<file path="src/rtl/axis_egress_drop_fifo.sv">
// ---------------------------------------------------------------------------
// axis_egress_drop_fifo
//
// Store-and-forward AXI-stream frame FIFO that sits just upstream of the
// egress boundary. A frame becomes visible on the m_* side only after its
// last beat has been accepted without an error flag. Errored frames and
// frames that do not fit in the buffer are discarded. Upstream is never
// back-pressured outside reset, so a stalled link drops frames rather than
// stalling the pipeline.
//
// Ports
//   clk, rst          single clock, synchronous active-high reset
//   s_tdata/tvalid/tready/tlast/tuser   upstream AXI-stream slave
//                     (tuser[0] on the last beat = frame error)
//   m_tdata/tvalid/tready/tlast/tuser   downstream AXI-stream master
//                     (tuser[0] is always 0 on released frames)
//   frame_count       committed frames, saturating
//   drop_count        dropped frames, saturating
//
// Build option
//   AXIS_DROP_FIFO_STATS_EN  defined: frame_count/drop_count are live
//                            registers. Undefined: both ports tied to 0.
//
// Write FSM
//   state     | meaning
//   ST_ACCEPT | beats are stored speculatively at wr_cur
//   ST_DROP   | current frame overflowed; discard until its last beat
// ---------------------------------------------------------------------------
module axis_egress_drop_fifo #(
    parameter int DATA_WIDTH = 64,
    parameter int USER_WIDTH = 1,
    parameter int DEPTH      = 16,
    parameter int CNT_WIDTH  = 32
) (
    input  logic                  clk,
    input  logic                  rst,

    input  logic [DATA_WIDTH-1:0] s_tdata,
    input  logic                  s_tvalid,
    output logic                  s_tready,
    input  logic                  s_tlast,
    input  logic [USER_WIDTH-1:0] s_tuser,

    output logic [DATA_WIDTH-1:0] m_tdata,
    output logic                  m_tvalid,
    input  logic                  m_tready,
    output logic                  m_tlast,
    output logic [USER_WIDTH-1:0] m_tuser,

    output logic [CNT_WIDTH-1:0]  frame_count,
    output logic [CNT_WIDTH-1:0]  drop_count
);

    localparam int ADDR_W  = $clog2(DEPTH);
    localparam int PTR_W   = ADDR_W + 1;
    localparam int ENTRY_W = DATA_WIDTH + USER_WIDTH + 1;

    // Bit 0 of tuser is the error flag; it is cleared in storage because only
    // error-free frames are ever released.
    localparam logic [USER_WIDTH-1:0] USER_MASK = ~USER_WIDTH'(1);

    typedef enum logic {
        ST_ACCEPT = 1'b0,
        ST_DROP   = 1'b1
    } state_t;

    state_t r_state;
    state_t w_state_nxt;

    logic [PTR_W-1:0]   r_wr_commit;
    logic [PTR_W-1:0]   r_wr_cur;
    logic [PTR_W-1:0]   r_rd_ptr;
    logic [ENTRY_W-1:0] r_mem [DEPTH];

    logic               w_s_tready;
    logic               w_m_tvalid;
    logic               w_wr_fire;
    logic               w_rd_fire;
    logic               w_full;
    logic               w_err;
    logic [USER_WIDTH-1:0] w_user_store;

    logic               w_mem_we;
    logic               w_wr_advance;
    logic               w_wr_rewind;
    logic               w_commit;
    logic               w_drop_inc;

    // -----------------------------------------------------------------------
    // Handshake and occupancy
    // -----------------------------------------------------------------------
    assign w_s_tready   = ~rst;
    assign w_m_tvalid   = ~rst && (r_rd_ptr != r_wr_commit);
    assign w_wr_fire    = s_tvalid && w_s_tready;
    assign w_rd_fire    = w_m_tvalid && m_tready;
    assign w_err        = s_tuser[0];
    assign w_user_store = s_tuser & USER_MASK;

    // Occupancy includes the speculative frame. The pre-edge read pointer is
    // used, so a same-cycle read does not make room for this write.
    assign w_full = ((r_wr_cur - r_rd_ptr) == PTR_W'(DEPTH));

    // -----------------------------------------------------------------------
    // Write FSM: state register
    // -----------------------------------------------------------------------
    always_ff @(posedge clk) begin
        if (rst) begin
            r_state <= ST_ACCEPT;
        end else begin
            r_state <= w_state_nxt;
        end
    end

    // -----------------------------------------------------------------------
    // Write FSM: next state
    // -----------------------------------------------------------------------
    always_comb begin
        w_state_nxt = r_state;
        case (r_state)
            ST_ACCEPT: begin
                if (w_wr_fire && w_full && !s_tlast) begin
                    w_state_nxt = ST_DROP;
                end
            end
            ST_DROP: begin
                if (w_wr_fire && s_tlast) begin
                    w_state_nxt = ST_ACCEPT;
                end
            end
            default: w_state_nxt = ST_ACCEPT;
        endcase
    end

    // -----------------------------------------------------------------------
    // Write FSM: outputs
    // -----------------------------------------------------------------------
    always_comb begin
        w_mem_we     = 1'b0;
        w_wr_advance = 1'b0;
        w_wr_rewind  = 1'b0;
        w_commit     = 1'b0;
        w_drop_inc   = 1'b0;
        case (r_state)
            ST_ACCEPT: begin
                if (w_wr_fire) begin
                    if (w_full) begin
                        w_wr_rewind = 1'b1;
                        w_drop_inc  = s_tlast;
                    end else begin
                        w_mem_we = 1'b1;
                        if (s_tlast && !w_err) begin
                            w_wr_advance = 1'b1;
                            w_commit     = 1'b1;
                        end else if (s_tlast) begin
                            w_wr_rewind = 1'b1;
                            w_drop_inc  = 1'b1;
                        end else begin
                            w_wr_advance = 1'b1;
                        end
                    end
                end
            end
            ST_DROP: begin
                // wr_cur was already rewound when the overflow was detected.
                w_drop_inc = w_wr_fire && s_tlast;
            end
            default: ;
        endcase
    end

    // -----------------------------------------------------------------------
    // Pointers
    // -----------------------------------------------------------------------
    always_ff @(posedge clk) begin
        if (rst) begin
            r_wr_commit <= '0;
            r_wr_cur    <= '0;
            r_rd_ptr    <= '0;
        end else begin
            if (w_wr_rewind) begin
                r_wr_cur <= r_wr_commit;
            end else if (w_wr_advance) begin
                r_wr_cur <= r_wr_cur + PTR_W'(1);
            end
            if (w_commit) begin
                r_wr_commit <= r_wr_cur + PTR_W'(1);
            end
            if (w_rd_fire) begin
                r_rd_ptr <= r_rd_ptr + PTR_W'(1);
            end
        end
    end

    // -----------------------------------------------------------------------
    // Storage: {last, user, data}
    // -----------------------------------------------------------------------
    always_ff @(posedge clk) begin
        if (w_mem_we) begin
            r_mem[r_wr_cur[ADDR_W-1:0]] <= {s_tlast, w_user_store, s_tdata};
        end
    end

    assign {m_tlast, m_tuser, m_tdata} = r_mem[r_rd_ptr[ADDR_W-1:0]];
    assign m_tvalid = w_m_tvalid;
    assign s_tready = w_s_tready;

    // -----------------------------------------------------------------------
    // Statistics
    // -----------------------------------------------------------------------
`ifdef AXIS_DROP_FIFO_STATS_EN
    logic [CNT_WIDTH-1:0] r_frame_count;
    logic [CNT_WIDTH-1:0] r_drop_count;

    always_ff @(posedge clk) begin
        if (rst) begin
            r_frame_count <= '0;
            r_drop_count  <= '0;
        end else begin
            if (w_commit && (r_frame_count != '1)) begin
                r_frame_count <= r_frame_count + CNT_WIDTH'(1);
            end
            if (w_drop_inc && (r_drop_count != '1)) begin
                r_drop_count <= r_drop_count + CNT_WIDTH'(1);
            end
        end
    end

    assign frame_count = r_frame_count;
    assign drop_count  = r_drop_count;
`else
    logic w_unused_stats;
    assign w_unused_stats = w_drop_inc;
    assign frame_count    = '0;
    assign drop_count     = '0;
`endif

endmodule

</file>
<file path="config.mk">
export PLATFORM = asap7
export DESIGN_NAME = axis_egress_drop_fifo
export DESIGN_NICKNAME = d
export VERILOG_FILES = /design/src/rtl/axis_egress_drop_fifo.sv
export SDC_FILE = /design/constraint.sdc
export NUM_CORES = 1
export LEC_CHECK = 0
export BUFFER_PORTS_ARGS = -buffer_cell BUFx4_ASAP7_75t_R
export CAP_MARGIN = 20
export CORE_MARGIN = 1
export CORE_UTILIZATION = 45
export CORNER = TC
export DETAILED_ROUTE_END_ITERATION = 6
export GPL_TIMING_DRIVEN = 1
export PLACE_DENSITY = 0.69
export SKIP_CTS_REPAIR_TIMING = 1
export SLEW_MARGIN = 20
export SYNTH_ARGS = -nofsm -noshare
export SYNTH_HDL_FRONTEND = slang
export SYNTH_SLANG_ARGS = --single-unit
</file>
<file path="constraint.sdc">
# times in ps, capacitances in fF
create_clock -name clk -period 708 [get_ports clk]
set_clock_uncertainty 10 [all_clocks]
set_input_delay 35.4 -clock clk [delete_from_list [all_inputs] [get_ports clk]]
set_output_delay 35.4 -clock clk [all_outputs]
set_load 2 [all_outputs]
</file>
<file path="asap7_excerpts/config.mk">
# From asap7/config.mk (excerpt)
# A value set with ?= is a default, which the design's own settings replace.
export DONT_USE_CELLS          = *x1p*_ASAP7* *xp*_ASAP7*
export DONT_USE_CELLS          += SDF* ICG*
export MIN_ROUTING_LAYER       ?= M2
export MIN_CLK_ROUTING_LAYER   ?= M4
export MAX_ROUTING_LAYER       ?= M7
</file>
<file path="asap7_excerpts/tech.lef">
# From asap7/lef/asap7_tech_1x_201209.lef (excerpt)
LAYER M2
  TYPE ROUTING ;
  DIRECTION HORIZONTAL ;
  WIDTH 0.018 ;
  PITCH 0.045 0.036 ;
END M2
LAYER M3
  TYPE ROUTING ;
  DIRECTION VERTICAL ;
  PITCH 0.036 ;
  WIDTH 0.018 ;
END M3
LAYER M4
  TYPE ROUTING ;
  DIRECTION HORIZONTAL ;
  PITCH 0.048 ;
  WIDTH 0.024 ;
END M4
LAYER M5
  TYPE ROUTING ;
  DIRECTION VERTICAL ;
  PITCH 0.048 ;
  WIDTH 0.024 ;
END M5
LAYER M6
  TYPE ROUTING ;
  DIRECTION HORIZONTAL ;
  PITCH 0.064 ;
  WIDTH 0.032 ;
END M6
LAYER M7
  TYPE ROUTING ;
  DIRECTION VERTICAL ;
  PITCH 0.064 ;
  WIDTH 0.032 ;
  TYPE ROUTING ;
  DIRECTION VERTICAL ;
END M7
# From asap7/lef/asap7sc7p5t_28_R_1x_220121a.lef (excerpt)
SITE asap7sc7p5t
  CLASS CORE ;
  SIZE 0.054 BY 0.270 ;
END asap7sc7p5t
</file>
<file path="asap7_excerpts/setRC.tcl">
# From asap7/setRC.tcl (excerpt)
# Resistance in kohm and capacitance in fF, per um of wire. Final timing uses extracted values instead.
set_layer_rc -layer M2 -resistance 4.62311E-02 -capacitance 1.84542E-01
set_layer_rc -layer M3 -resistance 3.63251E-02 -capacitance 1.53955E-01
set_layer_rc -layer M4 -resistance 2.03083E-02 -capacitance 1.89434E-01
set_layer_rc -layer M5 -resistance 1.93005E-02 -capacitance 1.71593E-01
set_layer_rc -layer M6 -resistance 1.18619E-02 -capacitance 1.76146E-01
set_layer_rc -layer M7 -resistance 1.25311E-02 -capacitance 1.47030E-01
set_wire_rc -signal -resistance 3.23151E-02 -capacitance 1.73323E-01
set_wire_rc -clock -resistance 5.13971E-02 -capacitance 1.44549E-01
</file>
<file path="asap7_excerpts/cells.lib">
/* Parts of the Liberty data used for synthesis and timing (excerpt, values as in the source). It
   holds, for a selection of cell families, the type with the most total area after synthesis. It
   also covers part of the worst setup path after synthesis. Delay tables are given for some arcs of
   that path, cut to the rows and columns near its slews and loads. Where several tables fit an
   arc's edges, the slowest sets its delay; tables that set no delay on this path are left out. The
   other tables are samples, cut to their first index points. All files have the units and
   conditions of the first. Everything else is left out. */
/* asap7/lib/NLDM/asap7sc7p5t_AO_RVT_TT_nldm_211120.lib.gz */
library (asap7sc7p5t_AO_RVT_TT_nldm_211120) {
  delay_model : table_lookup;
  capacitive_load_unit (1,ff);
  leakage_power_unit : "1pW";
  time_unit : "1ps";
  voltage_unit : "1V";
  nom_temperature : 25;
  nom_voltage : 0.7;
  operating_conditions (PVT_0P7V_25C) {
    process : 1;
    temperature : 25;
    voltage : 0.7;
  }
  lu_table_template (delay_template_7x7_x1) {
    variable_1 : input_net_transition;
    variable_2 : total_output_net_capacitance;
  }
  power_lut_template (power_template_7x7_x1) {
    variable_1 : input_transition_time;
    variable_2 : total_output_net_capacitance;
  }
  cell (AO21x1_ASAP7_75t_R) {
    area : 0.08748;
    leakage_power () {
      value : 121.333;
    }
    pin (Y) {
      direction : output;
      function : "(A1 * A2) + (B)";
      internal_power () {
        related_pin : "B";
        when : "(!A1 * !A2)";
        rise_power (power_template_7x7_x1) {
          index_1 ("5, 10");
          index_2 ("0.72, 1.44, 2.88");
          values ( \
            "0.101072, 0.105126, 0.108445", \
            "0.096912, 0.100737, 0.104178" \
          );
        }
      }
    }
    pin (A1) {
      direction : input;
      capacitance : 0.556025;
    }
    pin (A2) {
      direction : input;
      capacitance : 0.57002;
    }
    pin (B) {
      direction : input;
      capacitance : 0.570737;
    }
  }
  cell (AO221x1_ASAP7_75t_R) {
    area : 0.1458;
    pin (Y) {
      direction : output;
      function : "(A1 * A2) + (B1 * B2) + (C)";
      timing () {
        related_pin : "C";
        timing_sense : positive_unate;
        timing_type : combinational;
        when : "(A1 * !A2 * !B1 * !B2)";
        cell_rise (delay_template_7x7_x1) {
          index_1 ("5, 10, 20");
          index_2 ("2.88, 5.76");
          values ( \
            "26.9605, 38.4528", \
            "28.7486, 40.2784", \
            "32.0901, 43.6086" \
          );
        }
      }
    }
    pin (A1) {
      direction : input;
      capacitance : 0.47191;
    }
    pin (A2) {
      direction : input;
      capacitance : 0.437606;
    }
    pin (B1) {
      direction : input;
      capacitance : 0.517836;
    }
    pin (B2) {
      direction : input;
      capacitance : 0.484954;
    }
    pin (C) {
      direction : input;
      capacitance : 0.481658;
    }
  }
}
/* asap7/lib/NLDM/asap7sc7p5t_OA_RVT_TT_nldm_211120.lib.gz */
library (asap7sc7p5t_OA_RVT_TT_nldm_211120) {
  lu_table_template (delay_template_7x7_x1) {
    variable_1 : input_net_transition;
    variable_2 : total_output_net_capacitance;
  }
  cell (OA31x2_ASAP7_75t_R) {
    area : 0.2187;
    pin (Y) {
      direction : output;
      function : "(A1 * B1) + (A2 * B1) + (A3 * B1)";
      timing () {
        related_pin : "A3";
        timing_sense : positive_unate;
        timing_type : combinational;
        cell_rise (delay_template_7x7_x1) {
          index_1 ("20, 40");
          index_2 ("5.76, 11.52");
          values ( \
            "39.8913, 51.8587", \
            "45.7021, 57.6546" \
          );
        }
      }
    }
    pin (A1) {
      direction : input;
      capacitance : 0.881756;
    }
    pin (A2) {
      direction : input;
      capacitance : 0.886317;
    }
    pin (A3) {
      direction : input;
      capacitance : 1.06364;
    }
    pin (B1) {
      direction : input;
      capacitance : 0.5018;
    }
  }
}
/* asap7/lib/NLDM/asap7sc7p5t_SEQ_RVT_TT_nldm_220123.lib */
library (asap7sc7p5t_SEQ_RVT_TT_nldm_220123) {
  lu_table_template (delay_template_7x7) {
    variable_1 : input_net_transition;
    variable_2 : total_output_net_capacitance;
  }
  power_lut_template (passive_power_template_7x1) {
    variable_1 : input_transition_time;
  }
  cell (DFFHQNx1_ASAP7_75t_R) {
    area : 0.2916;
    leakage_power () {
      value : 229.737;
    }
    pin (QN) {
      direction : output;
      function : "IQN";
      timing () {
        related_pin : "CLK";
        timing_sense : non_unate;
        timing_type : rising_edge;
        cell_fall (delay_template_7x7) {
          index_1 ("5, 10, 20");
          index_2 ("2.88, 5.76");
          values ( \
            "58.9449, 71.3712", \
            "60.6831, 73.1098", \
            "63.9543, 76.3841" \
          );
        }
      }
    }
    pin (CLK) {
      direction : input;
      capacitance : 0.474736;
      internal_power () {
        when : "(!D * !QN)";
        fall_power (passive_power_template_7x1) {
          index_1 ("5, 10");
          values ( \
            "0.573837, 0.570405" \
          );
        }
      }
    }
    pin (D) {
      direction : input;
      capacitance : 0.558822;
    }
    ff (IQN,IQNN) {
      clocked_on : "CLK";
      next_state : "!D";
    }
  }
}
/* asap7/lib/NLDM/asap7sc7p5t_SIMPLE_RVT_TT_nldm_211120.lib.gz */
library (asap7sc7p5t_SIMPLE_RVT_TT_nldm_211120) {
  lu_table_template (delay_template_7x7_x1) {
    variable_1 : input_net_transition;
    variable_2 : total_output_net_capacitance;
  }
  cell (AND3x1_ASAP7_75t_R) {
    area : 0.08748;
    leakage_power () {
      value : 100.76;
    }
    pin (Y) {
      direction : output;
      function : "(A * B * C)";
      timing () {
        related_pin : "B";
        timing_sense : positive_unate;
        timing_type : combinational;
        cell_rise (delay_template_7x7_x1) {
          index_1 ("5, 10, 20, 40");
          index_2 ("0.72, 1.44");
          values ( \
            "22.9573, 26.7061", \
            "24.1001, 27.8392", \
            "26.3619, 30.0796", \
            "30.2558, 34.1009" \
          );
        }
      }
    }
    pin (A) {
      direction : input;
      capacitance : 0.589755;
    }
    pin (B) {
      direction : input;
      capacitance : 0.553015;
    }
    pin (C) {
      direction : input;
      capacitance : 0.55229;
    }
  }
  cell (XOR2x2_ASAP7_75t_R) {
    area : 0.16038;
    pin (Y) {
      direction : output;
      function : "(A * !B) + (!A * B)";
      timing () {
        related_pin : "B";
        timing_sense : negative_unate;
        timing_type : combinational;
        when : "A";
        cell_rise (delay_template_7x7_x1) {
          index_1 ("40, 80, 160");
          index_2 ("1.44, 2.88");
          values ( \
            "43.6157, 47.4716", \
            "52.0016, 55.7896", \
            "63.9462, 67.7605" \
          );
        }
      }
    }
    pin (A) {
      direction : input;
      capacitance : 0.920837;
    }
    pin (B) {
      direction : input;
      capacitance : 0.972031;
    }
  }
}
</file>
# Use of the excerpt's cells after synthesis
# synth_cell_usage
cell	count	total_area_um2
DFFHQNx1	1060	309.096
AO21x1	909	79.519
AND3x1	857	74.970
XOR2x2	7	1.123
OA31x2	3	0.656
AO221x1	3	0.437
types not in the excerpt (29)	3668	306.472
all cells	6507	772.273

# Worst setup path after synthesis, arc by arc
# OpenSTA, ideal clock, no wires.
# synth_path_start
path_type	reg-to-reg
launch_clk_at_ps	0.0
# synth_arcs
cell	arc	edge_in_out	input_slew_ps	load_fF	arc_delay_ps
DFFHQNx1	CLK to QN	rise to fall	0.0	4.33	63.5
XOR2x2	B to Y	fall to rise	44.1	0.48	41.9
AO221x1	C to Y	rise to rise	9.3	3.73	31.9
OA31x2	A3 to Y	rise to rise	38.6	6.77	47.4
BUFx12f	A to Y	rise to rise	36.0	20.90	30.4
BUFx12f	A to Y	rise to rise	22.1	12.02	23.5
BUFx6f	A to Y	rise to rise	14.6	5.53	20.2
AND3x1	B to Y	rise to rise	12.5	0.57	23.9
AO21x2	B to Y	rise to rise	11.9	0.56	16.1
# synth_capture
t_arrival_ps	298.7
required_ps	680.3
path_slack_ps	381.6

==> key figures <==
Run status
  • Status: finished with violations
  • Violated checks: slew limit

Synthesis
  • Sequential fraction of the synthesis area: 40.02%
  • Count leader, synth: DFFHQNx1
  • Fraction of registers with async set or reset after synthesis: 0%
  • Ys Warns: 1
  • Synth cell count leaders: DFFHQNx1, INVx1, AO21x1
  • Top_reg_cell synth: DFFHQNx1
  • Flops & latches, synth: 1060
  • Top cell type's share of synthesized area: 40.02%
  • Syn_area_per_cell: 0.1187 um^2
  • Leading post-synthesis cells by cell area: DFFHQNx1, AO21x1, AND3x1
  • Post-Syn Area: 772.3 um^2
  • Synth cell types: 35
  • Syn Inst Count: 6507
  • Largest area contributor in the netlist: DFFHQNx1

Floorplan
  • Num rows: 153
  • Die width: 43.43 um
  • Starting density of the core: 45.20%
  • Die Y: 43.43 um
  • Die outline area: 0.001886 mm^2
  • Core ar.: 0.001709 mm^2
  • Io pins: 202

Cells and area
  • Fin nets: 6506
  • Antenna fix cells: 0
  • Area growth syn-to-layout: 2.751%
  • Proportion of layout cells with a drive suffix above 1: 25.58%
  • Fillers: 8518

Drt
  • Wire length per cell: 2.892 um
  • DR iter-0 viols: 1485
  • DRC errors left: 0
  • Vias: 57270
  • DR vias/cell: 8.342
  • Detailed-router iteration count before antenna repair: 5
  • WL final: 19860 um
  • ANT nets after route: 0

Power
  • Peak supply drop: 3.128 mV
  • LEAKAGE: 0.8035 uW
  • Pwr/cell area: 5412 mW/mm^2
  • Total power: 4295 uW

STA
  • Setup TNS: 0 ps
  • Final WS setup: 21.68 ps
  • Tcrit/Tclk final: 96.94%
  • Setup violators final: 0
  • Final hold vios: 0
  • F_max: 1457 MHz
  • Tmin final: 686.3 ps
  • Slew HR: -3.522%
  • RSZ-0062 raised after global routing: no
  • Worst slew pin tran: 331.3 ps
  • Fin. max-slew vios: 26

GRT
  • Grt M2 use: 29.53%
  • Largest net degree at the start of global routing: 167
  • Grt total ovfl: 0
  • Total global-route track usage: 11.96%
  • Routing usage on M3: 24.26%
  • Number of global-route vias before repair: 48230
  • Routing usage on M4: 2.536%
  • Gr busiest metal: M2
  • First-pass GRT wire length: 28520 um

Placement
  • Worst slack at placement: 169.0 ps
  • Routability cong.: 0.5481
  • DP HPWL: 10200 um
  • PortBufs: 136

Clock tree
  • Clock sinks: 1060
  • CTS tree: done
  • Root buf cell: BUFx8
  • Clock latency on the worst-skew pair: 116 ps
  • CTS clk-pin slew, worst paths: 17 ps
  • H-tree levels: 2
  • Clock buffer count from CTS: 56
  • Max clock buf depth: 3

Worst setup path
  • CP Buf/Inv Count: 3
  • CP max stage cell: DFFHQNx3
  • WP data required: 663 ps
  • Crit end category: output pin
  • Arr. time, crit path: 641 ps
  • CP max FO: 94
  • Top cell family by delay on the critical path: buffers and inverters
  • Largest stage delay, worst path: 115 ps
  • Worst setup SP type: register
  • Critical path cell sequence: BUFx10, BUFx24, OA211x2, OR3x1, AND3x1, AO21x1, BUFx4
  • Critical setup path kind: register to output pin

Flow run
  • Max-cap violations: 0

Worst hold path
  • HP Class: primary input to register
[worst register-to-register path: stages, from the launching register on]
cell and delay (ps):
DFFHQNx1 86, INVx1 32, AO221x1 45, OA31x2 105, BUFx10 74, BUFx10 75
AND3x1 116, AO21x2 18
[routing by layer]
metal	vias up	routed length, um	share of wire, %
M7	-	0	0
M6	0	1	0.0050
M5	2	335	1.7
M4	305	2514	13
M3	4202	9539	48
M2	31570	7465	38
M1	21190	-	-
[through the flow]
stage	instance area, um^2	instances	hold slack (ps)	utilization [%]
5_1_grt	793.5	6865	0.6141	46.44
6_report	793.5	6865	8.006	46.44
3_3_place_gp	747.1	6479	54.80	43.72
4_1_cts	771.2	6585	-77.85	45.13
2_1_floorplan	775.1	6571	28.18	-
3_5_place_dp	747.7	6481	54.82	43.76
[flip-flops by register name, indices dropped and copies added, names as in the netlist, named ones only]
| signal | count |
|---|---|
| r_rd_ptr | 5 |
| r_mem | 1040 |
| r_state | 1 |
| r_wr_cur | 5 |
| r_wr_commit | 5 |
[path summary, 6_finish.rpt]
check                           slack, ps         start      endpoint  cells after the start
worst max-delay path                   22      register   m_tdata[13]                      7
worst min-delay path                    8    s_tdata[7]   r_mem[7][7]                      4
worst max register to register        123   r_wr_cur[2]  r_mem[0][28]                      7
worst min register to register         55  r_mem[1][25]  r_mem[1][25]                      2
[cell families (layout without fill, tap and decap cells)]
group / count (synthesis) / after routing / synth area share (%)
XOR/XNOR: 14 / 14 / 0.2926
other: 1 / 65 / 0.005664
AO/OA/AOI/OAI: 2112 / 2112 / 27.52
AND/OR/NAND/NOR: 1568 / 1568 / 17.88
buffers and inverters: 1752 / 1663 / 14.28
flip-flops: 1060 / 1060 / 40.02
[power by group]
| part | internal, uW | total [uW] | switching (uW) |
|---|---|---|---|
| clock | 641 | 1280 | 639 |
| sequential | 2090 | 2190 | 95.7 |
| combinational | 450 | 828 | 377 |
| total | 3180 | 4290 | 1110 |
[final cells by class]
type | count | area (um^2) | share of cell area, %
Multi-Input combinational cell | 3694 | 352.9 | 44.47
Inverter | 1058 | 46.45 | 5.854
Clock buffer | 91 | 21.68 | 2.732
Timing Repair Buffer | 501 | 47.53 | 5.990
Tap cell | 383 | 11.17 | 1.407
Tie cell | 65 | 2.843 | 0.3583
Clock inverter | 13 | 1.764 | 0.2223
Sequential cell | 1060 | 309.2 | 38.97
[cell usage in the layout (no fill, tap or decap), types with 5 or more instances in the layout]
cell,Yosys,final
XOR2x2,7,7
BUFx10,0,20
BUFx3,38,38
AOI21x1,196,196
XNOR2x2,6,6
NAND2x2,8,8
INVx3,0,9
NAND2x1,463,463
BUFx2,519,287
AO21x2,400,400
TIELOx1,1,65
BUFx16f,0,55
BUFx4f,8,14
AND2x2,20,20
AND3x1,857,857
OA211x2,459,459
BUFx8,0,5
OR3x1,133,133
BUFx4,0,136
INVx1,1057,1053
AO21x1,909,909
BUFx6f,103,32
DFFHQNx1,1060,1056
NOR2x1,79,79
BUFx24,0,5
OA21x2,138,138
Power figures use the tool's default switching activity.
